$ cat config.mk
export PLATFORM = ihp-sg13g2
export DESIGN_NAME = pc_fetch_unit
export DESIGN_NICKNAME = d
export VERILOG_FILES = /design/src/rtl/pc_fetch_unit.sv
export SDC_FILE = /design/constraint.sdc
export NUM_CORES = 1
export LEC_CHECK = 0
export ABC_AREA = 1
export BUFFER_PORTS_ARGS = -buffer_cell sg13g2_buf_4
export CAP_MARGIN = 20
export CORE_ASPECT_RATIO = 0.9
export CORE_UTILIZATION = 55
export DETAILED_ROUTE_END_ITERATION = 6
export GPL_TIMING_DRIVEN = 0
export PLACE_DENSITY = 0.8
export REMOVE_ABC_BUFFERS = 1
export SYNTH_ARGS = -nofsm -noshare
export SYNTH_HDL_FRONTEND = slang
export SYNTH_SLANG_ARGS = --single-unit
export TNS_END_PERCENT = 100
$ cat constraint.sdc
create_clock -name clk -period 3.2 [get_ports clk]
set_clock_uncertainty 0.1 [all_clocks]
set_input_delay 0.64 -clock clk [delete_from_list [all_inputs] [get_ports clk]]
set_output_delay 0.64 -clock clk [all_outputs]
set_load 0.02 [all_outputs]
$ cat src/rtl/pc_fetch_unit.sv
// Program counter and instruction-fetch sequencer with a small instruction queue toward decode.
// Optional macro FETCH_MISALIGN_CHK_EN adds a sticky misaligned-redirect error output.
module pc_fetch_unit #(
   parameter int               XLEN     = 32,
   parameter logic [XLEN-1:0]  RESET_PC = '0,
   parameter int               QDEPTH   = 2
) (
   input  logic            clk,
   input  logic            rst,
   output logic            imem_req_valid,
   input  logic            imem_req_ready,
   output logic [XLEN-1:0] imem_req_addr,
   input  logic            imem_rsp_valid,
   input  logic [XLEN-1:0] imem_rsp_data,
   input  logic            redirect_valid,
   input  logic [XLEN-1:0] redirect_pc,
   output logic            out_valid,
   input  logic            out_ready,
   output logic [XLEN-1:0] out_instr,
   output logic [XLEN-1:0] out_pc
`ifdef FETCH_MISALIGN_CHK_EN
   ,
   output logic            misalign_err
`endif
);

   localparam int PW = $clog2(QDEPTH);
   localparam int CW = PW + 1;

   typedef enum logic [1:0] {
      ST_REQ,
      ST_WAIT,
      ST_DROP
   } state_t;

   state_t          state_q, state_d;
   logic [XLEN-1:0] pc_q, pc_d;
   logic [XLEN-1:0] req_pc_q, req_pc_d;
   logic [CW-1:0]   count_q, count_d;
   logic [PW-1:0]   wr_ptr_q, wr_ptr_d;
   logic [PW-1:0]   rd_ptr_q, rd_ptr_d;
   logic [XLEN-1:0] instr_mem_q [QDEPTH];
   logic [XLEN-1:0] instr_mem_d [QDEPTH];
   logic [XLEN-1:0] pc_mem_q    [QDEPTH];
   logic [XLEN-1:0] pc_mem_d    [QDEPTH];

   logic redir_take;
   logic credit;
   logic req_valid;
   logic req_fire;
   logic push;
   logic pop;
   logic queue_valid;

`ifdef FETCH_MISALIGN_CHK_EN
   logic misalign_q, misalign_d;
   // Misaligned targets are reported and otherwise ignored, leaving fetch undisturbed.
   assign redir_take = redirect_valid && (redirect_pc[1:0] == 2'b00);
   assign misalign_err = misalign_q;
`else
   logic unused_redirect_lsbs;
   assign redir_take = redirect_valid;
   assign unused_redirect_lsbs = ^redirect_pc[1:0];
`endif

   // Outstanding requests count against the queue so a response always has a slot.
   assign credit      = (count_q < CW'(QDEPTH));
   assign req_valid   = !rst && (state_q == ST_REQ) && credit;
   assign req_fire    = req_valid && imem_req_ready;
   assign queue_valid = !rst && (count_q != '0);
   assign push        = (state_q == ST_WAIT) && imem_rsp_valid && !redir_take;
   assign pop         = queue_valid && out_ready && !redir_take;

   assign imem_req_valid = req_valid;
   assign imem_req_addr  = rst ? RESET_PC : pc_q;
   assign out_valid      = queue_valid;
   assign out_instr      = instr_mem_q[rd_ptr_q];
   assign out_pc         = pc_mem_q[rd_ptr_q];

   always_comb begin
      state_d     = state_q;
      pc_d        = pc_q;
      req_pc_d    = req_pc_q;
      count_d     = count_q;
      wr_ptr_d    = wr_ptr_q;
      rd_ptr_d    = rd_ptr_q;
      instr_mem_d = instr_mem_q;
      pc_mem_d    = pc_mem_q;
`ifdef FETCH_MISALIGN_CHK_EN
      misalign_d  = misalign_q;
      if (redirect_valid && (redirect_pc[1:0] != 2'b00)) begin
         misalign_d = 1'b1;
      end
`endif

      if (redir_take) begin
         // A request still in flight must be drained in DROP before fetching again.
         pc_d     = {redirect_pc[XLEN-1:2], 2'b00};
         count_d  = '0;
         wr_ptr_d = '0;
         rd_ptr_d = '0;
         if (state_q == ST_REQ) begin
            state_d = req_fire ? ST_DROP : ST_REQ;
         end else begin
            state_d = imem_rsp_valid ? ST_REQ : ST_DROP;
         end
      end else begin
         case (state_q)
            ST_REQ: begin
               if (req_fire) begin
                  req_pc_d = pc_q;
                  pc_d     = pc_q + XLEN'(4);
                  state_d  = ST_WAIT;
               end
            end
            ST_WAIT: begin
               if (imem_rsp_valid) begin
                  state_d = ST_REQ;
               end
            end
            ST_DROP: begin
               if (imem_rsp_valid) begin
                  state_d = ST_REQ;
               end
            end
            default: state_d = ST_REQ;
         endcase

         if (push) begin
            instr_mem_d[wr_ptr_q] = imem_rsp_data;
            pc_mem_d[wr_ptr_q]    = req_pc_q;
            wr_ptr_d              = wr_ptr_q + PW'(1);
         end
         if (pop) begin
            rd_ptr_d = rd_ptr_q + PW'(1);
         end
         case ({push, pop})
            2'b10:   count_d = count_q + CW'(1);
            2'b01:   count_d = count_q - CW'(1);
            default: count_d = count_q;
         endcase
      end
   end

   always_ff @(posedge clk) begin
      if (rst) begin
         state_q     <= ST_REQ;
         pc_q        <= RESET_PC;
         req_pc_q    <= RESET_PC;
         count_q     <= '0;
         wr_ptr_q    <= '0;
         rd_ptr_q    <= '0;
         instr_mem_q <= '{default: '0};
         pc_mem_q    <= '{default: '0};
`ifdef FETCH_MISALIGN_CHK_EN
         misalign_q  <= 1'b0;
`endif
      end else begin
         state_q     <= state_d;
         pc_q        <= pc_d;
         req_pc_q    <= req_pc_d;
         count_q     <= count_d;
         wr_ptr_q    <= wr_ptr_d;
         rd_ptr_q    <= rd_ptr_d;
         instr_mem_q <= instr_mem_d;
         pc_mem_q    <= pc_mem_d;
`ifdef FETCH_MISALIGN_CHK_EN
         misalign_q  <= misalign_d;
`endif
      end
   end

   // The credit rule should make overflow unreachable; catch it if that ever breaks.
   always_ff @(posedge clk) begin
      if (!rst) begin
         assert (!(push && !pop && (count_q == CW'(QDEPTH))))
            else $error("pc_fetch_unit: push into full instruction queue");
      end
   end

endmodule
$ cat ihp-sg13g2_excerpts/config.mk
# From ihp-sg13g2/config.mk (excerpt)
# A value set with ?= is a default, which the design's own settings replace.
export DONT_USE_CELLS += \
sg13g2_lgcp_1 \
sg13g2_sighold \
sg13g2_slgcp_1 \
sg13g2_dfrbp_2
export IO_PLACER_V ?= Metal2
export IO_PLACER_H ?= Metal3
export MIN_ROUTING_LAYER    ?= Metal2
export MAX_ROUTING_LAYER    ?= Metal5
$ cat ihp-sg13g2_excerpts/tech.lef
# From ihp-sg13g2/lef/sg13g2_tech.lef (excerpt)
LAYER Metal2
  TYPE ROUTING ;
  DIRECTION VERTICAL ;
  PITCH 0.48 ;
  WIDTH 0.20 ;
END Metal2
LAYER Metal3
  TYPE ROUTING ;
  DIRECTION HORIZONTAL ;
  PITCH 0.42 ;
  WIDTH 0.20 ;
END Metal3
LAYER Metal4
  TYPE ROUTING ;
  DIRECTION VERTICAL ;
  PITCH 0.48 ;
  WIDTH 0.20 ;
END Metal4
LAYER Metal5
  TYPE ROUTING ;
  DIRECTION HORIZONTAL ;
  PITCH 0.42 ;
  WIDTH 0.20 ;
END Metal5
# From ihp-sg13g2/lef/sg13g2_stdcell.lef (excerpt)
SITE CoreSite
  CLASS CORE ;
  SIZE 0.48 BY 3.78 ;
END CoreSite
$ cat ihp-sg13g2_excerpts/setRC.tcl
# From ihp-sg13g2/setRC.tcl (excerpt)
# kohm/um and pF/um, for estimates until the routed wires are extracted.
set_layer_rc -layer Metal2 -resistance 2.53519E-03 -capacitance 1.69121E-04
set_layer_rc -layer Metal3 -resistance 1.54329E-03 -capacitance 1.82832E-04
set_layer_rc -layer Metal4 -resistance 6.31424E-04 -capacitance 1.66454E-04
set_layer_rc -layer Metal5 -resistance 6.84051E-04 -capacitance 8.57431E-05
set_wire_rc -signal -resistance 2.07259E-03 -capacitance 1.73072E-04
set_wire_rc -clock -resistance 2.48603E-03 -capacitance 1.44812E-04
$ cat ihp-sg13g2_excerpts/cells.lib
/* Excerpt of the cell library that the flow read, with its values unchanged. It holds, for a
   selection of cell families, the type with the most instances after synthesis of the first run. It
   also covers part of the worst setup path after synthesis of the first run. Delay tables are given
   for some arcs of that path. Everything else is left out. */
/* ihp-sg13g2/lib/sg13g2_stdcell_typ_1p20V_25C.lib */
library (sg13g2_stdcell_typ_1p20V_25C) {
  delay_model : table_lookup;
  capacitive_load_unit (1,pf);
  leakage_power_unit : "1pW";
  time_unit : "1ns";
  voltage_unit : "1V";
  nom_temperature : 25;
  nom_voltage : 1.2;
  operating_conditions (sg13g2_stdcell_typ_1p20V_25C) {
    process : 1;
    temperature : 25;
    voltage : 1.2;
  }
  lu_table_template (TIMING_DELAY_7x7ds1) {
    variable_1 : input_net_transition;
    variable_2 : total_output_net_capacitance;
  }
  cell (sg13g2_a21oi_1) {
    area : 9.072;
    cell_leakage_power : 114.477;
    pin (Y) {
      direction : "output";
      function : "!((A1*A2)+B1)";
    }
    pin (A1) {
      direction : "input";
      capacitance : 0.00301392;
    }
    pin (A2) {
      direction : "input";
      capacitance : 0.00304949;
    }
    pin (B1) {
      direction : "input";
      capacitance : 0.00287829;
    }
  }
  cell (sg13g2_buf_16) {
    area : 45.36;
    pin (X) {
      direction : "output";
      function : "A";
      timing () {
        related_pin : "A";
        timing_sense : positive_unate;
        timing_type : combinational;
        cell_rise (TIMING_DELAY_7x7ds1) {
          index_1 ("0.0186, 0.0966, 0.174, 0.3294, 0.6408, 1.263, 2.5074");
          index_2 ("0.001, 0.3744, 0.624, 1.0368, 1.728, 2.88, 4.8");
          values ( \
            "0.0559696, 0.129942, 0.174003, 0.246122, 0.366899, 0.567565, 0.901839", \
            "0.09361, 0.168776, 0.212744, 0.284899, 0.405533, 0.606663, 0.940961", \
            "0.118026, 0.195208, 0.238981, 0.311206, 0.431669, 0.632459, 0.966917", \
            "0.153532, 0.234971, 0.278392, 0.350112, 0.470125, 0.670778, 1.00496", \
            "0.20233, 0.294003, 0.336776, 0.408536, 0.527923, 0.72739, 1.06152", \
            "0.267844, 0.375442, 0.419163, 0.490642, 0.60992, 0.808407, 1.14129", \
            "0.357741, 0.487835, 0.534002, 0.609052, 0.728364, 0.926306, 1.25873" \
          );
        }
      }
    }
    pin (A) {
      direction : "input";
      capacitance : 0.0170499;
    }
  }
  cell (sg13g2_dfrbpq_1) {
    area : 48.9888;
    cell_leakage_power : 510.516;
    pin (Q) {
      direction : "output";
      function : "IQ";
    }
    pin (CLK) {
      direction : "input";
      capacitance : 0.00276968;
    }
    pin (D) {
      direction : "input";
      capacitance : 0.00141962;
    }
    pin (RESET_B) {
      direction : "input";
      capacitance : 0.00508666;
    }
    ff (IQ,IQN) {
      clear : "RESET_B'";
      clocked_on : "CLK";
      next_state : "D";
    }
  }
  cell (sg13g2_inv_1) {
    area : 5.4432;
    cell_leakage_power : 63.0032;
    pin (Y) {
      direction : "output";
      function : "!(A)";
    }
    pin (A) {
      direction : "input";
      capacitance : 0.00286745;
    }
  }
  cell (sg13g2_nand3_1) {
    area : 9.072;
    pin (Y) {
      direction : "output";
      function : "!(A*B*C)";
      timing () {
        related_pin : "A";
        timing_sense : negative_unate;
        timing_type : combinational;
        cell_fall (TIMING_DELAY_7x7ds1) {
          index_1 ("0.0186, 0.0966, 0.174, 0.3294, 0.6408, 1.263, 2.5074");
          index_2 ("0.001, 0.0234, 0.039, 0.0648, 0.108, 0.18, 0.3");
          values ( \
            "0.0439296, 0.180243, 0.273306, 0.426913, 0.684112, 1.11264, 1.82685", \
            "0.0694206, 0.217081, 0.310674, 0.464647, 0.722055, 1.15111, 1.86538", \
            "0.0856332, 0.252329, 0.347774, 0.502035, 0.759518, 1.18809, 1.90242", \
            "0.108146, 0.311207, 0.416124, 0.575859, 0.834069, 1.2623, 1.97746", \
            "0.140848, 0.401689, 0.527262, 0.708536, 0.98259, 1.41476, 2.12781", \
            "0.187646, 0.531913, 0.692326, 0.915855, 1.23504, 1.70455, 2.43509", \
            "0.254861, 0.712685, 0.926169, 1.21319, 1.61689, 2.17871, 2.99382" \
          );
        }
      }
    }
    pin (A) {
      direction : "input";
      capacitance : 0.00287977;
    }
    pin (B) {
      direction : "input";
      capacitance : 0.00300949;
    }
    pin (C) {
      direction : "input";
      capacitance : 0.00297917;
    }
  }
  cell (sg13g2_nor2b_2) {
    area : 12.7008;
    pin (Y) {
      direction : "output";
      function : "!(A+!B_N)";
      timing () {
        related_pin : "B_N";
        timing_sense : positive_unate;
        timing_type : combinational;
        cell_rise (TIMING_DELAY_7x7ds1) {
          index_1 ("0.0186, 0.0966, 0.174, 0.3294, 0.6408, 1.263, 2.5074");
          index_2 ("0.001, 0.0468, 0.078, 0.1296, 0.216, 0.36, 0.6");
          values ( \
            "0.0785573, 0.213982, 0.30378, 0.452294, 0.700361, 1.11411, 1.80351", \
            "0.116584, 0.252127, 0.34221, 0.490906, 0.739416, 1.15316, 1.84362", \
            "0.14183, 0.278166, 0.368214, 0.51686, 0.765546, 1.17908, 1.86885", \
            "0.178896, 0.316831, 0.406917, 0.555457, 0.803968, 1.21797, 1.90772", \
            "0.230183, 0.372619, 0.462722, 0.611102, 0.859727, 1.27363, 1.96328", \
            "0.299348, 0.451771, 0.541562, 0.690273, 0.938432, 1.35275, 2.04218", \
            "0.39223, 0.563752, 0.653312, 0.801278, 1.05065, 1.46385, 2.15312" \
          );
        }
      }
    }
    pin (A) {
      direction : "input";
      capacitance : 0.00567165;
    }
    pin (B_N) {
      direction : "input";
      capacitance : 0.00268047;
    }
  }
  cell (sg13g2_o21ai_1) {
    area : 9.072;
    cell_leakage_power : 126.64;
    pin (Y) {
      direction : "output";
      function : "!((A1+A2)*B1)";
    }
    pin (A1) {
      direction : "input";
      capacitance : 0.00337155;
    }
    pin (A2) {
      direction : "input";
      capacitance : 0.0033406;
    }
    pin (B1) {
      direction : "input";
      capacitance : 0.00320963;
    }
  }
}
* Yosys cells after proc, flatten, opt, wreduce, memory -nomap -nowiden *
Cells that the tools add are included.

word-level totals
  register bits = 198
  latch bits = 0
  logic and storage cells = 74
  output and inout port bits = 98
  RAM bits = 0
  ROM bits = 0
  memories = 0

cells by class
  reductions and logical operators = 23
  $lt $le $gt $ge = 4
  equal/unequal tests = 6
  add/sub/neg operators = 5
  multipliers = 0
  bitwise operators = 3
  div/mod/pow operators = 0
  shift-type cells = 0
  muxes and demuxes = 22

operators with widths
  cell                     number
  $mux W32                 11
  $bwmux W64               2
  $add A32 B3 Y32 const B  1
  $demux W32 S1            1
  $mux W2                  6
  $logic_and A1 B1 Y1      9
  $pmux W2 S2              2
  $reduce_and A2 Y1        4
  $reduce_bool A2 Y1       4
  $eq A2 B1 Y1 const B     2
  $eq A2 B2 Y1 const B     2
  $ge A2 B2 Y1 const B     2
  $not A1 Y2               2
  $reduce_or A2 Y1         2
  $ne A3 B1 Y1 const B     1
  $ne A3 B3 Y1 const B     1
  $reduce_and A3 Y1        1
  $add A1 B1 Y1 const B    2
  $add A2 B1 Y2 const B    1
  $logic_not A1 Y1         2
  $logic_not A2 Y1         1
  $lt A2 B1 Y1 const B     1
  $lt A2 B2 Y1 const B     1
  $sub A2 B1 Y2 const B    1
  $not A1 Y1               1

* Depth between registers and ports, before layout *
Gate-level depths: netlist of the first run.

  depth in word-level cells = 7
  gate-level depth with buffers = 15
  depth with buffers taken out = 14

* Worst setup path before layout of the first run *
Ideal clock, no wire load.

  path type = register to register
  start = register pc_q[2]
  end = register pc_q[31]
  slack = 0.985 ns
  arrival = 1.991 ns
  path buffers = 1
  cell stages (with the launch flop) = 16
  path through = dfrbpq_1 -> buf_16 -> nand3_1 -> nor3_2 -> nand4_1 -> nor3_2 -> nand4_1 -> nor3_2 -> nand4_1 -> nor3_2 -> nand4_1 -> nor3_2 -> nand3_1 -> nand2_1 -> nor2b_2 -> nor2_2

on the way
  word-level cells in the longest chain between the ends = 4

ends and longest elaborated chain
  what                    line  source
  start, declared         37    logic [XLEN-1:0] pc_q, pc_d;
  start signal, assigned  160   pc_q <= pc_d;
  $add A32 B3 Y32         112   pc_d = pc_q + XLEN'(4);
  $mux W32                110   if (req_fire) begin
  $mux W32                108   case (state_q)
  $mux W32                96    if (redir_take) begin

No other way between the ends. The select of a mux whose other input is x is not followed.
A chain may end at the register's enable or synchronous reset.

* Worst setup path after layout of the first run *
  start = register pc_q[3]
  end = register pc_q[31]

The elaborated chain is that of the path after synthesis.

* Cells and area after synthesis of the first run, for the excerpt's cell types *
instances and area
  cell              number  area of all instances (sq um)
  o21ai_1           218     1,977.7
  dfrbpq_1          190     9,307.9
  a21oi_1           186     1,687.4
  inv_1             172     936.2
  nand3_1           27      244.9
  buf_16            1       45.4
  nor2b_2           1       12.7
  other types (20)  311     2,560.8
  all cells         1,106   16,773.0

* Slew, load and delay along the worst setup path after synthesis of the first run *
Ideal clock, no wire load.

launch
  path type = register to register
  clock arrival at the launching flip-flop = 0.0000 ns

arcs
  cell      pins      edge in and out  slew at the input (ns)  load capacitance (pF)  arc delay (ns)
  dfrbpq_1  CLK -> Q  rise -> rise     0.0000                  0.0173                 0.1948
  buf_16    A -> X    rise -> rise     0.0798                  0.0201                 0.0894
  nand3_1   A -> Y    rise -> fall     0.0219                  0.0105                 0.1028
  nor3_2    C -> Y    fall -> rise     0.1111                  0.0111                 0.1200
  nand4_1   A -> Y    rise -> fall     0.1172                  0.0112                 0.1743
  nor3_2    C -> Y    fall -> rise     0.1662                  0.0088                 0.1209
  nand4_1   A -> Y    rise -> fall     0.1114                  0.0112                 0.1725
  nor3_2    C -> Y    fall -> rise     0.1653                  0.0088                 0.1207
  nand4_1   A -> Y    rise -> fall     0.1113                  0.0112                 0.1724
  nor3_2    C -> Y    fall -> rise     0.1653                  0.0088                 0.1207
  nand4_1   A -> Y    rise -> fall     0.1113                  0.0112                 0.1724
  nor3_2    C -> Y    fall -> rise     0.1653                  0.0174                 0.1638
  nand3_1   A -> Y    rise -> fall     0.1603                  0.0028                 0.0962
  nand2_1   A -> Y    fall -> rise     0.0727                  0.0027                 0.0434
  nor2b_2   B_N -> Y  rise -> rise     0.0328                  0.0058                 0.0995
  nor2_2    B -> Y    rise -> fall     0.0471                  0.0014                 0.0273

end of the path
  arrival = 1.9914 ns
  data required time = 2.9762 ns
  slack = 0.9849 ns

==> results of run 1 <==
## power groups by stage
stage | Sequential [mW] | Clock (mW) | Combinational [mW]
final | 3.30 | 2.22 | 0.280
after global routing | 3.31 | 2.35 | 0.312
after CTS | 3.30 | 2.24 | 0.275
after detailed placement | 3.33 | 0 | 0.273
after global placement | 3.33 | 0 | 0.271
after floorplan | 3.32 | 0 | 0.148
## cell type report
class / count / area share [%]
Clock buffer: 49 / 6.76
Clock inverter: 2 / 0.0490
Inverter: 172 / 4.21
Multi-Input combinational cell: 653 / 26.1
Sequential cell: 190 / 41.9
Tie cell: 194 / 6.33
Timing Repair Buffer: 288 / 14.7
## per-stage QoR
stage | TNS (ps) | hold WS, ps | setup WS, ps | instance area, um2 | power (mW)
floorplan | -54230 | 173 | -738 | 17500 | 3.47
global placement | -295010 | 182 | -2310 | 19800 | 3.60
detailed placement | 0 | 184 | 319 | 20700 | 3.60
CTS | 0 | 193 | 396 | 22200 | 5.81
global route | 0 | 203 | 92.1 | 22200 | 5.96
finish | 0 | 188 | 407 | 22200 | 5.81
## synthesized netlist by cell type, drive strengths merged
master  count  area share (%)
nand2b      2            0.11
nor4        1           0.065
buf        89             4.2
dfrbpq    190              55
nand2     105             4.6
a21oi     187              10
inv       172             5.6
xnor2       3            0.26
xor2        1           0.087
a22oi      29             1.9
nand4      12            0.78
nor3       14             1.0
nor2       46             2.0
tiehi       1           0.043
and2        1           0.054
nand3      27             1.5
nor2b       7            0.40
tielo       1           0.043
o21ai     218              12
## cell families (layout without fill, tap and decap cells)
group	Yosys count	after routing	share of synthesized area (%)
flip-flops	190	190	55.5
buffers and inverters	261	511	9.80
XOR/XNOR	4	4	0.346
other	2	194	0.0865
AND/OR/NAND/NOR	215	215	10.5
AO/OA/AOI/OAI	434	434	23.8
## sequential cells by signal, indices dropped and copies added, names as in the netlist
signal and count:
req_pc_q 30, pc_mem_q 60, state_q 2, rd_ptr_q 1
count_q 2, wr_ptr_q 1, pc_q 30, instr_mem_q 64
## worst max-delay path, cell delays in order (launching register included)
cell	delay, ps
dfrbpq_1	250
nand3_1	180
nor3_2	170
nand4_1	260
nor3_2	160
nand4_1	210
nor3_2	170
nand4_1	250
nor3_2	150
nand4_1	230
nor3_2	230
nand3_1	120
nand2_1	60
nor2b_2	120
nor2_2	30
## routing by layer
layer / track usage [%] / vias to the layer above / wire, um
Metal2: 29.1 / 3780 / 20200
Metal1: - / 4507 / -
Metal5: 0 / - / 0
Metal3: 16.2 / 157 / 14900
Metal4: 0.0716 / 0 / 855
## worst paths after layout
check                                      from              end  cells after the start
worst max-delay path                    pc_q[3]         pc_q[31]                     14
worst min-delay path            instr_mem_q[63]  instr_mem_q[63]                      2
worst max register to register          pc_q[3]         pc_q[31]                     14
worst min register to register  instr_mem_q[63]  instr_mem_q[63]                      2
==> metrics, run 1 <==
status=complete, but fails checks; failing checks=fanout limit; Reg power frac=a little under three fifths; crit path kind=reg -> reg; area taken by multi-input logic gates=5810 um2; Routed WL=35900 um; Routed Antenna Nets=0; Worst-path clk slew=approximately 30 ps; root buffer cell=buf_8; share of cells above drive strength 1=between 10% and 20%; Post-CTS Repair Setup Buffers=0; Starting Density=between 50% and 60%; nets=1618; Port Buffers=between 150 and 200; GR Overflow Total=0; critical path arrival=2940 ps; worst hold-check path type=reg -> reg; CP Capture Type=flop; Fin. Hold Viols=0; DR iter-0 viols=approximately 410; RSZ-0062 raised after global routing=no; Mapped Cells=around 1100; via count=around 8400; Max VDD drop=0.00533 V; switching component of the power=between 0.9 and 1 mW; Max-cap violations=0; Die ar.=44000 um2; fin crit period=2790 ps; GRT Overall Usage=a little over a tenth; Syn Area/Cell=about 15 um2; Net Sw Frac=roughly 16%; clk buf depth=3; die height=between 200 and 250 um; Post-Syn Area=about 17000 um2; worst-margin pin slew=~250 ps; period utilization=87.3%; fin cells=between 1500 and 2000; Leakage=626 nW; total iterations of the first detailed-routing run=5; Sink Count=between 150 and 200; Placed Instances=between 1000 and 1500; Clk pwr share=about two fifths; critical path startpoint category=flop; first-pass GRT wire length=~56000 um; Relative slew margins=approximately 90%; core area=29800 um2; DRC Markers=0; PwrDens=261 nW/um2; H-tree depth=5; register area=between 9000 and 10000 um2; Detail Placement HPWL=28000 um; Internal=~5 mW; Vias/cell=5.45; diode count=0; most frequent cells in the layout=o21ai_1 (218), dfrbpq_1 (190), tiehi (190); highest clock rate=around 360 MHz; Placer Congestion=about 0.54; post-synthesis cell type count=27; Final Util=roughly 75%; Yosys warnings=1; Crit Path Max Fanout=6; Seq/Total Area, Yosys=a little under three fifths; Avg WL per Cell=23.2 um; area grow syn2layout=32.6%; R2R setup slack=between 400 and 500 ps; commonest non-fill, non-tap cell in the layout=o21ai_1; # rows=between 40 and 50; largest net degree at the start of global routing=17; Hold Buf Count CTS=0; IO Pins=approximately 170; post-CTS sizing=0; cts bufs inserted=a little under 50; Worst EP required=~3400 ps; pins over their fanout limit=1; fillers=about 1300; Slew Viols, Final=0; Die W=219 um; setup violators final=0; worst skew pair latency=~370 ps; #FFs+latches synth=190; vias in the first global route=about 8600; antenna violations before repair=0; CTS tree=built; combinational share of power=under 10%; TAP cells=0
(Power assumes the default switching activity.)
==> inputs of run 2 (changes only) <==
Settings changed: CELL_PAD_IN_SITES_DETAIL_PLACEMENT set to 0, CELL_PAD_IN_SITES_GLOBAL_PLACEMENT set to 1, CORE_UTILIZATION 55 to 44, PLACE_DENSITY 0.8 to unset, PLACE_DENSITY_LB_ADDON set to 0.1.
==> metrics, run 2 (same netlist as run 1, synthesis figures left out) <==
Hold Path Origin=instr_mem_q[35]; fillers=2104; fin crit period=2760 ps; Port Buffers=roughly 160; pre-CTS setup slack=approximately 140 ps; Die ar.=53000 um2; CP bufs+invs=0; Internal=around 4.9 mW; family with the most delay on the worst path=simple AND/OR/NAND/NOR gates; Die W=241 um; Worst-path clk slew=30 ps; critical path arrival=2920 ps; post-CTS sizing=0; core area=37300 um2; via count=slightly above 8000; Detail Placement HPWL=~28000 um; worst-margin pin slew=between 200 and 250 ps; DR iter-0 viols=387; fin cells=1550; Leakage=around 1100 nW; worst skew pair latency=around 380 ps; worst hold-check path type=reg -> reg; area grow syn2layout=32.6%; Relative slew margins=between 90 and 100%; share of cells above drive strength 1=14.2%; antenna violations before repair=0; setup violators final=0; pins over their fanout limit=1; Clk pwr share=between 30% and 40%; Reg power frac=a little under three fifths; top flop regs=instr_mem_q x64, pc_mem_q x60; Placed Instances=about 1500; Fin. Hold Viols=0; largest register by flop count=instr_mem_q; critical path startpoint category=flop; Avg WL per Cell=between 20 and 25 um; Starting Density=between 40% and 50%; Net Sw Frac=~16%; period utilization=between 80% and 90%; Vias/cell=around 5.3; GRT Overall Usage=approximately 9.1%; most frequent CP cell=nor3_2; clk buf depth=3; switching component of the power=~0.94 mW; Placer Congestion=~0.52; cts bufs inserted=roughly 50; # rows=48; failing checks=fanout limit; Routed WL=between 30000 and 40000 um; setup ws final=between 400 and 500 ps; CTS tree=built; PwrDens=261 nW/um2; status=complete, but fails checks; Routed Antenna Nets=0; Slew Viols, Final=0; crit path kind=reg -> reg; Largest stage delay, worst path=250 ps; Post-CTS Repair Setup Buffers=0; Worst EP required=~3400 ps; GR Overflow Total=0; Max VDD drop=0.00583 V; diode count=0; largest net degree at the start of global routing=17; RSZ-0062 raised after global routing=no; die height=about 220 um; H-tree depth=5; root buffer cell=buf_8; combinational share of power=about 4.8%; slowest cell on the critical path=nand4_1; Crit. Startpoint=pc_q[3]; vias in the first global route=between 8000 and 9000; most frequent cells in the layout=o21ai_1 (218), dfrbpq_1 (190), tiehi (190); DRC Markers=0; Max-cap violations=0; Sink Count=190; IO Pins=168; commonest non-fill, non-tap cell in the layout=o21ai_1; CP Capture Type=flop; Crit Path Max Fanout=6; nets=between 1500 and 2000; total iterations of the first detailed-routing run=5; Critical Path, Cell by Cell=nand3_1 > nor3_2 > nand4_1 > nor3_2 > nand4_1 > nor3_2 > nand4_1 > nor3_2 > nand4_1 > nor3_2 > nand3_1 > nand2_1 > nor2b_2 > nor2_2; TAP cells=0; first-pass GRT wire length=between 50000 and 60000 um; highest clock rate=362 MHz; start of the worst register-to-register path=pc_q[3]; Hold Buf Count CTS=0; max reg flops=64
==> run 2: changes by cell type in the layout (fill, tap and decap cells not counted) <==
cell	before	now
buf_1	126	129
buf_2	1	0
==> run 2: power by group through the flow <==
stage	sequential, mW	clock, mW	combinational (mW)
2_1_floorplan	3.32	0	0.148
3_3_place_gp	3.33	0	0.280
3_5_place_dp	3.33	0	0.276
4_1_cts	3.30	2.26	0.277
5_1_grt	3.30	2.35	0.312
6_report	3.30	2.23	0.279
==> run 2: final timing paths <==
| kind | end | slack [ps] | cells past startpoint |
|---|---|---|---|
| worst max register to register | pc_q[31] | 440 | 14 |
| worst max-delay path | pc_q[31] | 440 | 14 |
| worst min-delay path | instr_mem_q[35] | 190 | 2 |
| worst min register to register | instr_mem_q[35] | 190 | 2 |
==> run 2: tightest hold or removal path: stages, from the launching register on <==
cell	delay, ps
dfrbpq_1	160
inv_1	40
a21oi_1	50
==> run 2: cell type report <==
class	count	area [um2]	share of cell area (%)
Tie cell	194	1410	6.33
Sequential cell	190	9310	41.8
Clock buffer	49	1500	6.76
Multi-Input combinational cell	653	5810	26.1
Clock inverter	2	10.9	0.0489
Inverter	172	936	4.21
Timing Repair Buffer	290	3270	14.7
==> run 2: metal layers <==
metal	GRT usage (%)	up-vias	wire length [um]
Metal1	-	4514	-
Metal2	22.7	3623	19400
Metal3	14.5	76	15900
Metal4	0.0996	2	598
Metal5	0	-	31
==> run 2: per-stage QoR <==
stage	TNS, ps	instance area [um2]	hold slack (ps)	utilization (%)	total power, mW
2_1_floorplan	-54230	17500	173	-	3.47
3_3_place_gp	-343020	19800	182	53.1	3.61
3_5_place_dp	0	20700	184	55.6	3.61
4_1_cts	0	22200	193	59.7	5.84
5_1_grt	0	22200	170	59.7	5.97
6_report	0	22200	189	59.7	5.81
==> inputs of run 3 (changes only) <==
Settings changed: ABC_AREA 1 to 0, CORE_UTILIZATION 44 to 35.
==> metrics, run 3 <==
post-route cell area=~23000 um2; cts bufs inserted=between 40 and 50; highest clock rate=~330 MHz; crit path kind=in -> out; Hold Buf Count CTS=0; max reg flops=64; die height=249 um; XOR/XNOR share of the synthesized area=less than 1%; Critical Path, Cell by Cell=buf_4 > buf_1 > buf_1 > buf_1 > or4_1 > buf_1 > buf_2 > inv_1 > buf_1 > buf_4; Placer Congestion=between 0.5 and 0.6; Worst-path clk slew=roughly 30 ps; Routed Antenna Nets=0; period utilization=between 90% and 100%; Leakage=between 1500 and 2000 nW; largest net degree at the start of global routing=17; post-synthesis cell type count=35; placed cell area=between 20000 and 25000 um2; antenna violations before repair=0; RSZ-0062 raised after global routing=no; most frequent cell after synthesis=nand2_1; share of cells above drive strength 1=roughly 14%; Largest stage delay, worst path=approximately 220 ps; fin crit period=around 3000 ps; total iterations of the first detailed-routing run=4; GR Overflow Total=0; #FFs+latches synth=190; Slew Viols, Final=0; Syn Area/Cell=~16 um2; diode count=0; Fin. Hold Viols=0; worst-margin pin slew=between 500 and 600 ps; synth top area cells=dfrbpq_1 (52%), nand2_1 (13%), a21oi_1 (9.1%); TAP cells=0; clk buf depth=3; core area=about 50000 um2; Port Buffers=161; Yosys warnings=1; Die W=roughly 270 um; root buffer cell=buf_8; Post-synth top flop=dfrbpq_1; fillers=3072; post-synth top area cell=dfrbpq_1; slowest cell on the critical path=buf_1; Avg WL per Cell=28.7 um; status=complete, but fails checks; H-tree depth=5; top cells by count, synth=nand2_1 (319), dfrbpq_1 (190), a21oi_1 (179), buf_1 (90), mux2_1 (63); DRC Markers=0; Routed WL=around 44000 um; IO Pins=between 150 and 200; Mapped Cells=around 1100; nets=1598; Worst EP required=around 2500 ps; DR iter-0 viols=384; most frequent cells in the layout=nand2_1 (319), dfrbpq_1 (190), tiehi (190); Die ar.=roughly 68000 um2; Crit Path Max Fanout=8; vias in the first global route=between 8000 and 9000; CP bufs+invs=9; area grow syn2layout=29.6%; critical path arrival=approximately 2300 ps; commonest non-fill, non-tap cell in the layout=nand2_1; largest register by flop count=instr_mem_q; CP Capture Type=output pin; Post-CTS Repair Setup Buffers=0; final hold slack=about 190 ps; top flop regs=instr_mem_q x64, pc_mem_q x60; Max VDD drop=0.0112 V; critical path startpoint category=input port; via count=approximately 8400; simple-gate share of the synthesized area=23.7%; family with the most delay on the worst path=buffers and inverters; pins over their fanout limit=1; PwrDens=between 200 and 300 nW/um2; GRT Overall Usage=8.54%; CTS tree=built; Relative slew margins=between 70% and 80%; first-pass GRT wire length=around 66000 um; Seq/Total Area, Yosys=52.4%; Starting Density=between 30% and 40%; # rows=56; most frequent CP cell=buf_1; Vias/cell=5.51; largest family of logic cells by synthesized area=simple AND/OR/NAND/NOR gates; Max-cap violations=0; Sink Count=190; complex-gate fraction of the synthesized area=11.1%; Yosys top cell area share=a little over half; setup violators final=0; Detail Placement HPWL=33400 um; Post-Syn Area=approximately 18000 um2; worst hold-check path type=reg -> reg; mux cell area share after synthesis=between 6 and 7%; worst skew pair latency=370 ps; failing checks=fanout limit
[run 3: cell count changes after synthesis, sizes merged, moves of 7 or more]
cell / change
and4: +17
buf: +18
o21ai: -197
or2: +13
and2: +7
nor2: -14
nand2: +214
or4: +7
inv: -158
a22oi: -26
nor2b: +21
nor4: +20
mux2: +63
nand3: -13
[run 3: final cells by class]
cell class	count	area, um2	area share, %
multi-input combinational	789	7470	32.4
tie	194	1410	6.11
clock buffer	49	1500	6.53
sequential	190	9310	40.4
timing repair buffer	290	3270	14.2
clock inverter	2	10.9	0.0472
inverter	14	76.2	0.331
[run 3: power by group]
part           switching, mW  total, mW  internal [mW]
Combinational          0.158      0.267          0.109
Clock                  0.773       2.26           1.49
Sequential            0.0315       3.29           3.26
Total                  0.962       5.82           4.85
[run 3: repair_timing]
action | 4_1_cts | 5_1_grt
resized for setup | 0 | 1
setup endpoints to repair | 0 | 1
hold endpoints to repair | 0 | 0
[run 3: cells by family (layout without fill, tap and decap cells)]
logic type      count (synthesis)  count (layout)
compound gates                212             212
xor+xnor                        9               9
buf+inv                       122             355
flops                         190             190
mux                            63              63
other cells                     2             194
simple gates                  505             505
[run 3: worst register-to-register path: stages, from the launching register on]
cell and delay [ps]:
dfrbpq_1 220, or4_1 220, buf_1 200, buf_2 190, nor3_1 90, buf_1 180
buf_1 250, buf_1 260, nand4_1 160, nand3_1 60
[run 3: path summary, 6_finish.rpt]
path,slack [ps],from,to,cells after the start
max,200,rst,imem_req_valid,10
min,190,state_q[1],state_q[0],1
min reg2reg,190,state_q[1],state_q[0],1
max reg2reg,1150,count_q[1],pc_q[22],9
[run 3: through the flow]
stage,setup TNS (ps),power [mW],utilization (%),cells,setup slack [ps]
after floorplan,0,3.42,-,1187,81.4
after detailed placement,0,3.59,42.9,1477,70.2
after global routing,0,5.99,45.9,1528,52.7
after global placement,-387260,3.56,41.0,1348,-2840
final,0,5.82,45.9,1528,202
after CTS,0,5.86,45.9,1528,142
[run 3: routing by layer]
| metal | track usage (%) | wire (um) | up-vias |
|---|---|---|---|
| Metal5 | 0 | 2 | - |
| Metal4 | 0 | 222 | 2 |
| Metal3 | 14.2 | 20000 | 62 |
| Metal2 | 20.5 | 23600 | 3843 |
| Metal1 | - | - | 4509 |
